`src/rtl/fetch_pkg.sv`:
```
// Shared types for the instruction prefetch queue: FSM state, queue entry, word size.
package fetch_pkg;

    typedef enum logic [1:0] {
        FQ_IDLE,
        FQ_REQ,
        FQ_FLUSH
    } fetch_state_t;

    typedef struct packed {
        logic [31:0] pc;
        logic [31:0] instr;
    } fetch_entry_t;

    localparam int unsigned INSTR_BYTES = 4;

endpackage

```
`src/rtl/fetch_queue_fifo.sv`:
```
// Purpose: DEPTH-entry circular store of {pc,instr} pairs with synchronous clear.
// Latency: push visible at head one cycle later; head is a plain register read.
// Backpressure: caller never pushes when full; a pop while empty is ignored.
module fetch_queue_fifo
    import fetch_pkg::*;
#(
    parameter int DEPTH = 4
) (
    input  logic                     clk,
    input  logic                     rst_n,
    input  logic                     clear,
    input  logic                     push,
    input  fetch_entry_t             push_dat,
    input  logic                     pop,
    output fetch_entry_t             head_dat,
    output logic [$clog2(DEPTH):0]   count
);

    localparam int PW = $clog2(DEPTH);

    fetch_entry_t       mem [DEPTH];
    logic [PW-1:0]      rd_ptr;
    logic [PW-1:0]      wr_ptr;
    logic               do_pop;

    assign do_pop   = pop && (count != '0);
    assign head_dat = mem[rd_ptr];

    always_ff @(posedge clk or negedge rst_n) begin
        if (!rst_n) begin
            rd_ptr <= '0;
            wr_ptr <= '0;
            count  <= '0;
            for (int i = 0; i < DEPTH; i++) begin
                mem[i] <= '0;
            end
        end else if (clear) begin
            rd_ptr <= '0;
            wr_ptr <= '0;
            count  <= '0;
        end else begin
            if (push) begin
                mem[wr_ptr] <= push_dat;
                wr_ptr      <= wr_ptr + PW'(1);
            end
            if (do_pop) begin
                rd_ptr <= rd_ptr + PW'(1);
            end
            // Simultaneous push and pop leaves the occupancy unchanged.
            case ({push, do_pop})
                2'b10:   count <= count + (PW+1)'(1);
                2'b01:   count <= count - (PW+1)'(1);
                default: count <= count;
            endcase
        end
    end

endmodule

```
`src/rtl/fetch_queue.sv`:
```
// Purpose: sequential instruction prefetch ahead of decode; optional FETCH_BYPASS_EN forwards an empty-queue response straight to decode.
// Latency: bus response to deq_valid_o is 1 cycle (0 with FETCH_BYPASS_EN and an empty queue).
// Backpressure: requests stop while the registered count is DEPTH or halt_i is high; one outstanding request.
module fetch_queue
    import fetch_pkg::*;
#(
    parameter logic [31:0] BOOT_ADDRESS = 32'h0000_0000,
    parameter int          DEPTH        = 4
) (
    input  logic                     clk,
    input  logic                     rst_n,
    input  logic                     halt_i,
    input  logic                     flush_i,
    input  logic [31:0]              flush_pc_i,
    output logic                     instr_flush_o,
    output logic                     instr_req_o,
    input  logic                     instr_rsp_i,
    input  logic [31:0]              instr_data_i,
    output logic [31:0]              instr_addr_o,
    output logic                     deq_valid_o,
    input  logic                     deq_ready_i,
    output logic [31:0]              deq_instr_o,
    output logic [31:0]              deq_pc_o,
    output logic [$clog2(DEPTH):0]   level_o
);

    localparam int CW = $clog2(DEPTH) + 1;

    fetch_state_t   state;
    fetch_state_t   state_nxt;
    logic [31:0]    fetch_pc;
    logic [CW-1:0]  count;
    fetch_entry_t   head;
    fetch_entry_t   wr_entry;
    logic           rsp_take;
    logic           has_space;
    logic           push;

    assign rsp_take  = (state == FQ_REQ) && instr_rsp_i && !flush_i;
    // Space is judged on the registered count; a same-cycle pop does not count.
    assign has_space = count < CW'(DEPTH);
    assign wr_entry  = '{pc: fetch_pc, instr: instr_data_i};

    always_comb begin
        state_nxt = state;
        case (state)
            FQ_IDLE:  if (!halt_i && has_space) state_nxt = FQ_REQ;
            FQ_REQ:   if (instr_rsp_i)          state_nxt = FQ_IDLE;
            FQ_FLUSH:                           state_nxt = FQ_IDLE;
            default:                            state_nxt = FQ_IDLE;
        endcase
        if (flush_i) begin
            state_nxt = FQ_FLUSH;
        end
    end

    always_ff @(posedge clk or negedge rst_n) begin
        if (!rst_n) begin
            state    <= FQ_IDLE;
            fetch_pc <= BOOT_ADDRESS;
        end else begin
            state <= state_nxt;
            if (flush_i) begin
                fetch_pc <= flush_pc_i & ~32'h3;
            end else if (rsp_take) begin
                fetch_pc <= fetch_pc + 32'(INSTR_BYTES);
            end
        end
    end

`ifdef FETCH_BYPASS_EN
    logic bypass;

    assign bypass      = (count == '0) && rsp_take;
    // A bypassed word that decode takes immediately never occupies a slot.
    assign push        = rsp_take && !(bypass && deq_ready_i);
    assign deq_valid_o = (count != '0) || bypass;
    assign deq_instr_o = bypass ? instr_data_i : head.instr;
    assign deq_pc_o    = bypass ? fetch_pc     : head.pc;
`else
    assign push        = rsp_take;
    assign deq_valid_o = (count != '0);
    assign deq_instr_o = head.instr;
    assign deq_pc_o    = head.pc;
`endif

    fetch_queue_fifo #(
        .DEPTH (DEPTH)
    ) u_fifo (
        .clk      (clk),
        .rst_n    (rst_n),
        .clear    (flush_i),
        .push     (push),
        .push_dat (wr_entry),
        .pop      (deq_ready_i),
        .head_dat (head),
        .count    (count)
    );

    assign instr_req_o   = (state == FQ_REQ);
    assign instr_flush_o = (state == FQ_FLUSH);
    assign instr_addr_o  = fetch_pc;
    assign level_o       = count;

endmodule

```
`config.mk`:
```
export PLATFORM = asap7
export DESIGN_NAME = fetch_queue
export DESIGN_NICKNAME = d
export VERILOG_FILES = /design/src/rtl/fetch_pkg.sv /design/src/rtl/fetch_queue_fifo.sv /design/src/rtl/fetch_queue.sv
export SDC_FILE = /design/constraint.sdc
export NUM_CORES = 1
export LEC_CHECK = 0
export BUFFER_PORTS_ARGS = -buffer_cell BUFx2_ASAP7_75t_R
export CORE_AREA = 2 2 29.2 29.4
export CORNER = BC
export CTS_CLUSTER_DIAMETER = 40
export DETAILED_ROUTE_END_ITERATION = 12
export DIE_AREA = 0 0 31.2 31.4
export PLACE_DENSITY = 0.46
export SLEW_MARGIN = 0
export SYNTH_ARGS = -nofsm -noshare
export SYNTH_HDL_FRONTEND = slang
export SYNTH_SLANG_ARGS = --single-unit
```
`constraint.sdc`:
```
# times in ps, capacitances in fF
create_clock -name clk -period 230 [get_ports clk]
set_input_delay 34.5 -clock clk [delete_from_list [all_inputs] [get_ports clk]]
set_output_delay 34.5 -clock clk [all_outputs]
set_load 1 [all_outputs]
```
==> flow_summary.toml, run 1 <==
[critical_path]
critical_path_class = "flop to output pin"
worst_setup_path_end_kind = "output pin"
cp_max_fo = 12
required_ps = 196
start_kind = "flop"
slowest_stage = "DFFASRHQNx1"
arrival_ps = 237
path_delay_family = "buffers and inverters"
path_cells = "BUFx3 -> BUFx12f -> BUFx6f -> NAND2x1 -> OA211x2 -> AO21x1 -> BUFx2"
max_stage_delay_ps = 43
path_buf_inv = 4

[cells_and_area]
syn_to_final_growth_pct = 25.6
diodes = 0
drive_above_1_share_pct = 35.2
utilization_pct = 37.5
nets = 2226
fill_cells = 3680

[sta]
fin_ws_ps = -41.2
finalCritPeriodShare_pct = 118
hold_ws_ps = 5.21
skew_ps = 6.56
hold_violations = 0
setup_tns_ps = -2345
rsz0062_at_grt = "true"
tightest_slew_ps = 194
maxSlewViolCount = 0
period_needed_ps = 271
slew_headroom_pct = 39.3
fmax_mhz = 3690
setup_viol = 62

[place]
portBuffers = 165
dp_hpwl_um = 3850
gp_congestion = 0.541

[pwr]
seqPwrFrac_pct = 35.9
switching_share_pct = 31.2
p_sw_mw = 1.63
p_leak_nw = 157
vdd_drop_max_mv = 11.2
combPwrFrac_pct = 33.3
pwr_density_cell_nw_per_um2 = 18900
p_int_mw = 3.58
p_clk_share_pct = 30.7

[clocking]
cts.sinks = 287
clk_latency_ps = 68
numCtsBuffers = 18
cts_root_buf = "BUFx8"
cts.path.max_buffers = 3
cts.htree.levels = 1
clk_pin_slew_ps = 14
tritoncts = "done"

[route]
drtPass1Iterations = 4
avgViaCountPerCell = 6.80
drc = 0
antenna_left = 0
vias = 16400
initialDrtViolationCount = 335
wl_per_cell_um = 2.51
wl_um = 6060

[yosys]
synth-xor-area-share_pct = 0.447
synth_comb_area_leader = "compound AO/OA/AOI/OAI gates"
ys_ff_latch = 287
syn-cell-area_sq_um = 219
yosysTopAreaCell = "DFFASRHQNx1"
synth_fa_ha_area_share_pct = 0.0933
synth-main-ff-cell = "DFFASRHQNx1"
yosys_warnings = 1
synth_compound_area_share_pct = 23.7
synth-simple-area-share_pct = 18.6
async_reset_ff_share_pct = 100
synth.avg_cell_area_sq_um = 0.142
synth_cell_types = 37
synth_top_area_share_pct = 49.7
yosysSeqAreaShare_pct = 49.7
syn_inst = 1545
synth_area_leaders = "DFFASRHQNx1, AO21x1, NAND2x1"

[min_path]
hp-class = "input port to flop"

[die]
std_cell_rows = 100
chipWidth_um = 31.2
io-pin-count = 172
coreArea_sq_um = 732
die-area_sq_um = 980
start_util_pct = 29.9
die_h_um = 31.4

[global_routing]
grtUsageTotal_pct = 7.01
grt_pass1_wl_um = 8810
overflow = 0
grt_max_degree = 67
grt_pass1_vias = 14600

[flow_run]
maxCapViolCount = 0

[outcome]
status = "finished, violations left"
violations = "setup timing"
## power groups by stage
stage	Sequential [mW]	Combinational (mW)	Clock [mW]
6_report	1.87	1.73	1.60
3_3_place_gp	1.90	1.52	0
3_5_place_dp	1.91	1.52	0
2_1_floorplan	1.90	1.02	0
5_1_grt	1.88	1.83	1.68
4_1_cts	1.87	1.68	1.63
## layout by cell type, fill, tap and decap left out, types with 9 or more instances in the layout
master / Yosys / layout
OR3x1: 23 / 21
BUFx3: 16 / 105
NAND2x1: 187 / 183
DFFASRHQNx1: 287 / 287
BUFx16f: 0 / 16
AO21x1: 249 / 246
AO22x1: 9 / 9
OR2x2: 42 / 42
AO221x1: 10 / 10
OA211x2: 66 / 66
AO32x1: 9 / 9
BUFx6f: 2 / 30
BUFx2: 104 / 274
BUFx12f: 0 / 13
NOR2x1: 138 / 138
OA21x2: 128 / 128
OAI21x1: 38 / 38
INVx1: 145 / 144
TIEHIx1: 1 / 287
AND2x2: 42 / 42
## synth_stat cells (2+ instances only)
cell type	instances
OR3x1	23
XNOR2x2	5
BUFx3	16
AO32x1	9
OR2x2	42
AO21x1	249
BUFx6f	2
OAI21x1	38
OA211x2	66
OAI22x1	2
OA21x2	128
DFFASRHQNx1	287
NOR2x1	138
OR4x1	8
INVx1	145
AND4x1	7
BUFx4f	4
NAND2x1	187
AO22x1	9
AO221x1	10
AND2x2	42
BUFx2	104
AND3x1	8
OR5x1	3
## stage by stage
step	power [mW]	setup WS [ps]	instance area, sq um	std cells
floorplan	2.92	2.69	231	1834
global placement	3.42	2.43	251	2220
detailed placement	3.43	-0.0890	251	2220
CTS	5.19	-49.8	272	2403
global route	5.39	-52.8	275	2418
finish	5.20	-41.2	275	2418
## sequential cells by signal (all words and copies together) (netlist names)
register,count
instr_addr_o,30
u_fifo.count,3
u_fifo.mem,248
u_fifo.rd_ptr,2
u_fifo.wr_ptr,2
state,2
## cell type report
type                            count  area (sq um)  share of cell area [%]
Tap cell                          251          7.32                    2.66
Sequential cell                   287           109                    39.6
Inverter                          146          6.44                    2.35
Clock buffer                       31          7.48                    2.72
Multi-Input combinational cell    984          94.2                    34.3
Timing Repair Buffer              427          37.7                    13.7
Tie cell                          291          12.7                    4.63
Clock inverter                      1         0.102                  0.0371
## layer usage
layer  global-route usage [%]  vias up  wire [um]
M3                       13.9      759       2890
M4                       1.84      118        453
M7                          0        -          0
M6                          0        0          0
M1                          -     6006          -
M2                       17.4     9550       2580
M5                       1.13        0        141
## timing repair
action / in CTS / in global routing
hold buffers: 139 / 2
gates resized for setup: 60 / 42
gates cloned: 8 / 8
setup endpoints to repair: 62 / 97
pin swaps: 0 / 11
setup buffers: 4 / 5
endpoints found under the hold margin: 330 / 3
## kinds of logic (layout without fill, tap and decap cells)
family | Yosys count | in the layout
compound gates | 516 | 516
xor+xnor | 6 | 6
fa+ha+maj | 1 | 1
buf+inv | 272 | 605
flops | 287 | 287
other cells | 2 | 291
simple gates | 461 | 461
## worst paths after layout
| kind | from | end | slack (ps) | depth (start not counted) |
|---|---|---|---|---|
| worst min register to register | u_fifo.count[1] | u_fifo.count[1] | 43 | 1 |
| worst max register to register | state[0] | u_fifo.mem[104] | 6 | 6 |
| worst max-delay path | u_fifo.rd_ptr[0] | deq_instr_o[13] | -41 | 7 |
| min in group asynchronous | rst_n | u_fifo.mem[221] | 13 | 5 |
| worst min-delay path | instr_data_i[14] | u_fifo.mem[14] | 5 | 4 |
| max in group asynchronous | rst_n | u_fifo.mem[134] | 139 | 5 |
## worst min-delay path, stage by stage
cell,delay [ps]
BUFx2,11
BUFx2,13
AND2x2,14
AO21x1,12
No activity file was read; power rests on OpenSTA's default activity.
==> run 2, diff against run 1 <==
- ABC_AREA: unset -> 1
- CORE_AREA: 2 2 29.2 29.4 -> 2 2 29 29.2
- DIE_AREA: 0 0 31.2 31.4 -> 0 0 31 31.2
- HOLD_SLACK_MARGIN: unset -> 12.0
- PLACE_DENSITY: 0.46 -> 0.47
==> flow_summary.toml, run 2 <==
[outcome]
status = "finished, violations left"
violations = "setup timing"

[cells_and_area]
final_cell_mix = "BUFx2, AO21x1, DFFASRHQNx1, TIEHIx1, NAND2x1"
drive_above_1_share_pct = 36.7
largest-register = "u_fifo.mem"
nets = 2254
largest_reg_flops = 248
mostFrequentLayoutCell = "BUFx2"
syn_to_final_growth_pct = 30.6
diodes = 0
utilization_pct = 38.9

[yosys]
async_reset_ff_share_pct = 100
ys_ff_latch = 287
synth_common_cells = "AO21x1, DFFASRHQNx1, NAND2x1"
yosysTopAreaCell = "DFFASRHQNx1"
yosysSeqAreaShare_pct = 50.2
synth_cell_types = 35
synth_area_leaders = "DFFASRHQNx1, AO21x1, NAND2x1"
syn-cell-area_sq_um = 217
yosys_warnings = 1
synth.avg_cell_area_sq_um = 0.150
synth_top_area_share_pct = 50.2
syn_inst = 1448
synth_most_common_cell = "AO21x1"
synth-main-ff-cell = "DFFASRHQNx1"

[min_path]
hold_start = "flush_i"
hp-class = "input port to flop"

[clocking]
cts.htree.levels = 1
cts.sinks = 287
cts_root_buf = "BUFx8"
tritoncts = "done"
cts.path.max_buffers = 3
clk_latency_ps = 68
numCtsBuffers = 18
clk_pin_slew_ps = 13

[place]
portBuffers = 165
dp_hpwl_um = 3690
gp_congestion = 0.537
pre_cts_ws_ps = 3.82

[route]
wl_m3_um = 2840
antenna_left = 0
dr_wl_m4_um = 425
avgViaCountPerCell = 6.67
initialDrtViolationCount = 278
drc = 0
vias = 16300
drtPass1Iterations = 5
wl_per_cell_um = 2.41
drt-m2-wl_um = 2510
wl_um = 5890

[pwr]
p_sw_mw = 1.86
switching_share_pct = 31.5
p_int_mw = 4.03
p_leak_nw = 171
p_clk_share_pct = 26.1
combPwrFrac_pct = 38.5
pwr_density_cell_nw_per_um2 = 20800
seqPwrFrac_pct = 35.4
vdd_drop_max_mv = 8.81

[sta]
setup_tns_ps = -2090
tightest_slew_ps = 112
period_needed_ps = 268
fin_ws_ps = -38.5
setup_viol = 62
rsz0062_at_grt = "true"
finalCritPeriodShare_pct = 117
skew_ps = 6.12
maxSlewViolCount = 0
fmax_mhz = 3720
slew_headroom_pct = 65.0
hold_violations = 0

[die]
coreArea_sq_um = 728
io-pin-count = 172
std_cell_rows = 100
die-area_sq_um = 967
die_h_um = 31.2
start_util_pct = 29.8
chipWidth_um = 31

[critical_path]
required_ps = 196
critical_path_class = "flop to output pin"
worst_setup_path_end_kind = "output pin"
start_kind = "flop"
critical_path.startpoint = "u_fifo.rd_ptr[0]"
cp_max_fo = 10
timing.rr.start = "state[0]"
arrival_ps = 234

[global_routing]
overflow = 0
grt_pass1_vias = 14900
grtUsageTotal_pct = 7.11
grt_pass1_wl_um = 8870
grt_max_degree = 40

[flow_run]
maxCapViolCount = 0
run 2: cell types whose count changed after synthesis, moves of 10 or more:
cell,change
AOI22x1,+11
INVx1,-101
OA21x2,+62
AND2x2,-29
BUFx2,-27
OAI21x1,-10
NOR2x1,-51
NAND2x1,+80
AO21x1,+87
OR2x2,-40
OA211x2,-65
OR3x1,-23
run 2: critical path, stage by stage (launching register included):
cell and delay (ps):
DFFASRHQNx1 42, BUFx6f 21, INVx8 10, BUFx12f 20, AO21x1 17, AO21x1 18
NAND2x1 13, BUFx3 15
run 2: power by group through the flow:
| stage | registers, mW | clock network (mW) | logic, mW |
|---|---|---|---|
| after floorplan | 2.11 | 0 | 1.36 |
| after global placement | 2.13 | 0 | 1.89 |
| after detailed placement | 2.13 | 0 | 1.89 |
| after CTS | 2.09 | 1.56 | 2.27 |
| after global routing | 2.10 | 1.62 | 2.39 |
| final | 2.09 | 1.53 | 2.27 |
run 2: kinds of logic after synthesis:
logic type               share of synthesized area, %
AO/OA/AOI/OAI                                    26.2
AND/OR/NAND/NOR                                  17.2
flip-flops                                       50.2
buffers and inverters                            5.57
XOR/XNOR                                        0.666
other                                          0.0404
adder cells (fa/ha/maj)                        0.0942
run 2: repair_timing:
action                                  in CTS  in global routing
pin swaps                                   26                 39
setup buffers                               18                  8
cloned                                      16                  2
endpoints found under the hold margin      261                  1
gates resized for setup                    110                 43
endpoints found under the setup margin      65                174
hold buffers                               236                  1
run 2: metal layers:
metal	part of all wire (%)	vias to the layer above	GRT usage (%)
M6	0	0	0
M1	-	6021	-
M5	2.0	0	1.03
M3	48	713	14.4
M2	43	9481	17.6
M4	7.2	102	1.68
M7	0	-	0
run 2: final cells by class:
cell class,instances,area [sq um]
Sequential cell,287,109
Timing Repair Buffer,534,48.4
Timing Repair inverter,1,0.0875
Fill cell,3663,445
Inverter,47,2.27
Tap cell,251,7.32
Multi-Input combinational cell,1003,96.2
Clock inverter,2,0.175
Tie cell,291,12.7
Clock buffer,29,7.01
run 2: path summary, 6_finish.rpt:
| kind | endpoint | slack (ps) | cells past startpoint |
|---|---|---|---|
| min reg2reg | u_fifo.mem[114] | 48 | 2 |
| max reg2reg | u_fifo.mem[71] | 4 | 8 |
| max in group asynchronous | u_fifo.mem[56] | 162 | 5 |
| max | deq_instr_o[31] | -38 | 7 |
| min in group asynchronous | u_fifo.mem[152] | 18 | 5 |
| min | u_fifo.rd_ptr[1] | 17 | 5 |
run 2: metrics by stage:
stage	cells	hold slack (ps)	total power, mW	cell area, sq um
2_1_floorplan	1737	17.6	3.47	229
3_3_place_gp	2134	33.5	4.02	249
3_5_place_dp	2134	33.4	4.02	249
4_1_cts	2435	12.1	5.92	280
5_1_grt	2445	14.8	6.11	283
6_report	2445	17.4	5.89	283
==> run 3, diff against run 2 <==
- GPL_TIMING_DRIVEN: unset -> 0
==> flow_summary.toml, run 3 (synthesis gave the netlist of run 2 again) <==
[outcome]
status = "finished, violations left"
violations = "setup timing"

[sta]
tightest_slew_ps = 202
finalCritPeriodShare_pct = 119
period_needed_ps = 273
maxSlewViolCount = 0
hold_violations = 0
setup_viol = 119
fmax_mhz = 3670
fin_ws_ps = -42.8
skew_ps = 9.32
rsz0062_at_grt = "true"
slew_headroom_pct = 36.9

[clocking]
cts.sinks = 287
clk_pin_slew_ps = 15
cts_root_buf = "BUFx8"
cts.path.max_buffers = 3
tritoncts = "done"
numCtsBuffers = 19
clk_latency_ps = 72
cts.htree.levels = 1

[place]
portBuffers = 164
place_area_sq_um = 250
dp_hpwl_um = 4290
gp_congestion = 0.542

[route]
avgViaCountPerCell = 6.77
wl_m3_um = 3210
antenna_left = 0
vias = 16600
drc = 0
drtPass1Iterations = 4
wl_um = 6490
wl_per_cell_um = 2.65
drt-m2-wl_um = 2710
dr_wl_m4_um = 421
initialDrtViolationCount = 247

[pwr]
vdd_drop_max_mv = 9.08
pwr_density_cell_nw_per_um2 = 20000
p_leak_nw = 184

[die]
coreArea_sq_um = 728
start_util_pct = 29.8
std_cell_rows = 100
io-pin-count = 172
die-area_sq_um = 967
die_h_um = 31.2
chipWidth_um = 31

[global_routing]
grt_pass1_vias = 15300
overflow = 0
grt_max_degree = 92
grtUsageTotal_pct = 7.67
grt_pass1_wl_um = 9400

[cells_and_area]
drive_above_1_share_pct = 38.9
utilization_pct = 39.7
largest-register = "u_fifo.mem"
mostFrequentLayoutCell = "BUFx2"
nets = 2258
diodes = 0
fill_cells = 3669
largest_reg_flops = 248
postLayoutCellArea_sq_um = 289
final_cell_mix = "BUFx2, AO21x1, DFFASRHQNx1, TIEHIx1, NAND2x1"
syn_to_final_growth_pct = 33.3

[critical_path]
required_ps = 196
worst_setup_path_end_kind = "output pin"
cp_max_fo = 10
start_kind = "flop"
arrival_ps = 238
critical_path_class = "flop to output pin"

[flow_run]
maxCapViolCount = 0

[min_path]
hp-class = "input port to flop"
run 3: cell types whose count changed in the layout (fill, tap and decap cells not counted), sizes merged:
cell	before	now
CKINVDC	0	1
BUF	563	562
INV	50	56
run 3: cell type report:
| type | count | area, sq um | area share [%] |
|---|---|---|---|
| flip-flops and latches | 287 | 109 | 37.7 |
| multi-input cells | 1003 | 98.7 | 34.2 |
| repair buffers | 432 | 36.1 | 12.5 |
| plain buffers | 105 | 15.1 | 5.23 |
| tie cells | 291 | 12.7 | 4.41 |
| well taps | 251 | 7.32 | 2.53 |
| clock buffers | 25 | 6.56 | 2.27 |
| inverters | 47 | 2.29 | 0.792 |
| clock inverters | 9 | 1.17 | 0.404 |
| repair inverters | 1 | 0.0875 | 0.0303 |
run 3: stage by stage:
step | hold WS, ps | worst slack, ps | std cells | setup TNS, ps | total power, mW
after global placement | 47.0 | -224 | 2152 | -55842 | 4.07
after global routing | 12.9 | -51.9 | 2451 | -4116 | 5.99
final | 16.0 | -42.8 | 2451 | -2566 | 5.78
after floorplan | 17.6 | 9.78 | 1737 | 0 | 3.47
after detailed placement | 37.5 | -24.9 | 2155 | -1446 | 4.03
after CTS | 12.2 | -45.8 | 2415 | -2595 | 5.77
run 3: per-layer routing:
layer / part of all wire, % / GRT usage (%) / vias to the layer above
M7: 0 / 0 / -
M6: 0 / 0 / 0
M5: 2.2 / 1.11 / 0
M4: 6.5 / 1.67 / 119
M3: 50 / 15.8 / 691
M2: 42 / 18.7 / 9755
M1: - / - / 6032
run 3: repair_timing:
| item | CTS | global route |
|---|---|---|
| hold buffers | 216 | 1 |
| resized for setup | 105 | 187 |
| endpoints found under the setup margin | 277 | 299 |
| pin swaps | 6 | 28 |
| gates cloned | 3 | 16 |
| setup buffers | 7 | 24 |
| hold endpoints to repair | 275 | 1 |
run 3: critical path, stage by stage (launching register included):
cell	delay, ps
DFFASRHQNx1	43
BUFx6f	18
INVx8	10
BUFx3	21
AO21x1	19
AO21x1	17
NAND2x1	12
BUFx2	17
run 3: final timing paths:
path,end,depth (start not counted),slack [ps],startpoint
max,deq_pc_o[14],7,-43,u_fifo.rd_ptr[0]
min,instr_addr_o[15],5,16,flush_pc_i[15]
max reg2reg,u_fifo.mem[188],11,-12,state[1]
min reg2reg,u_fifo.mem[12],2,47,u_fifo.mem[12]
max in group asynchronous,u_fifo.mem[72],6,14,rst_n
min in group asynchronous,instr_addr_o[8],4,19,rst_n
run 3: report_power, final:
| part | leakage (nW) | internal [mW] | switching, mW | total, mW |
|---|---|---|---|---|
| Sequential | 36.4 | 1.94 | 0.161 | 2.10 |
| Clock | 7.27 | 0.828 | 0.763 | 1.59 |
| Combinational | 140 | 1.10 | 0.991 | 2.09 |
| Total | 184 | 3.86 | 1.91 | 5.78 |
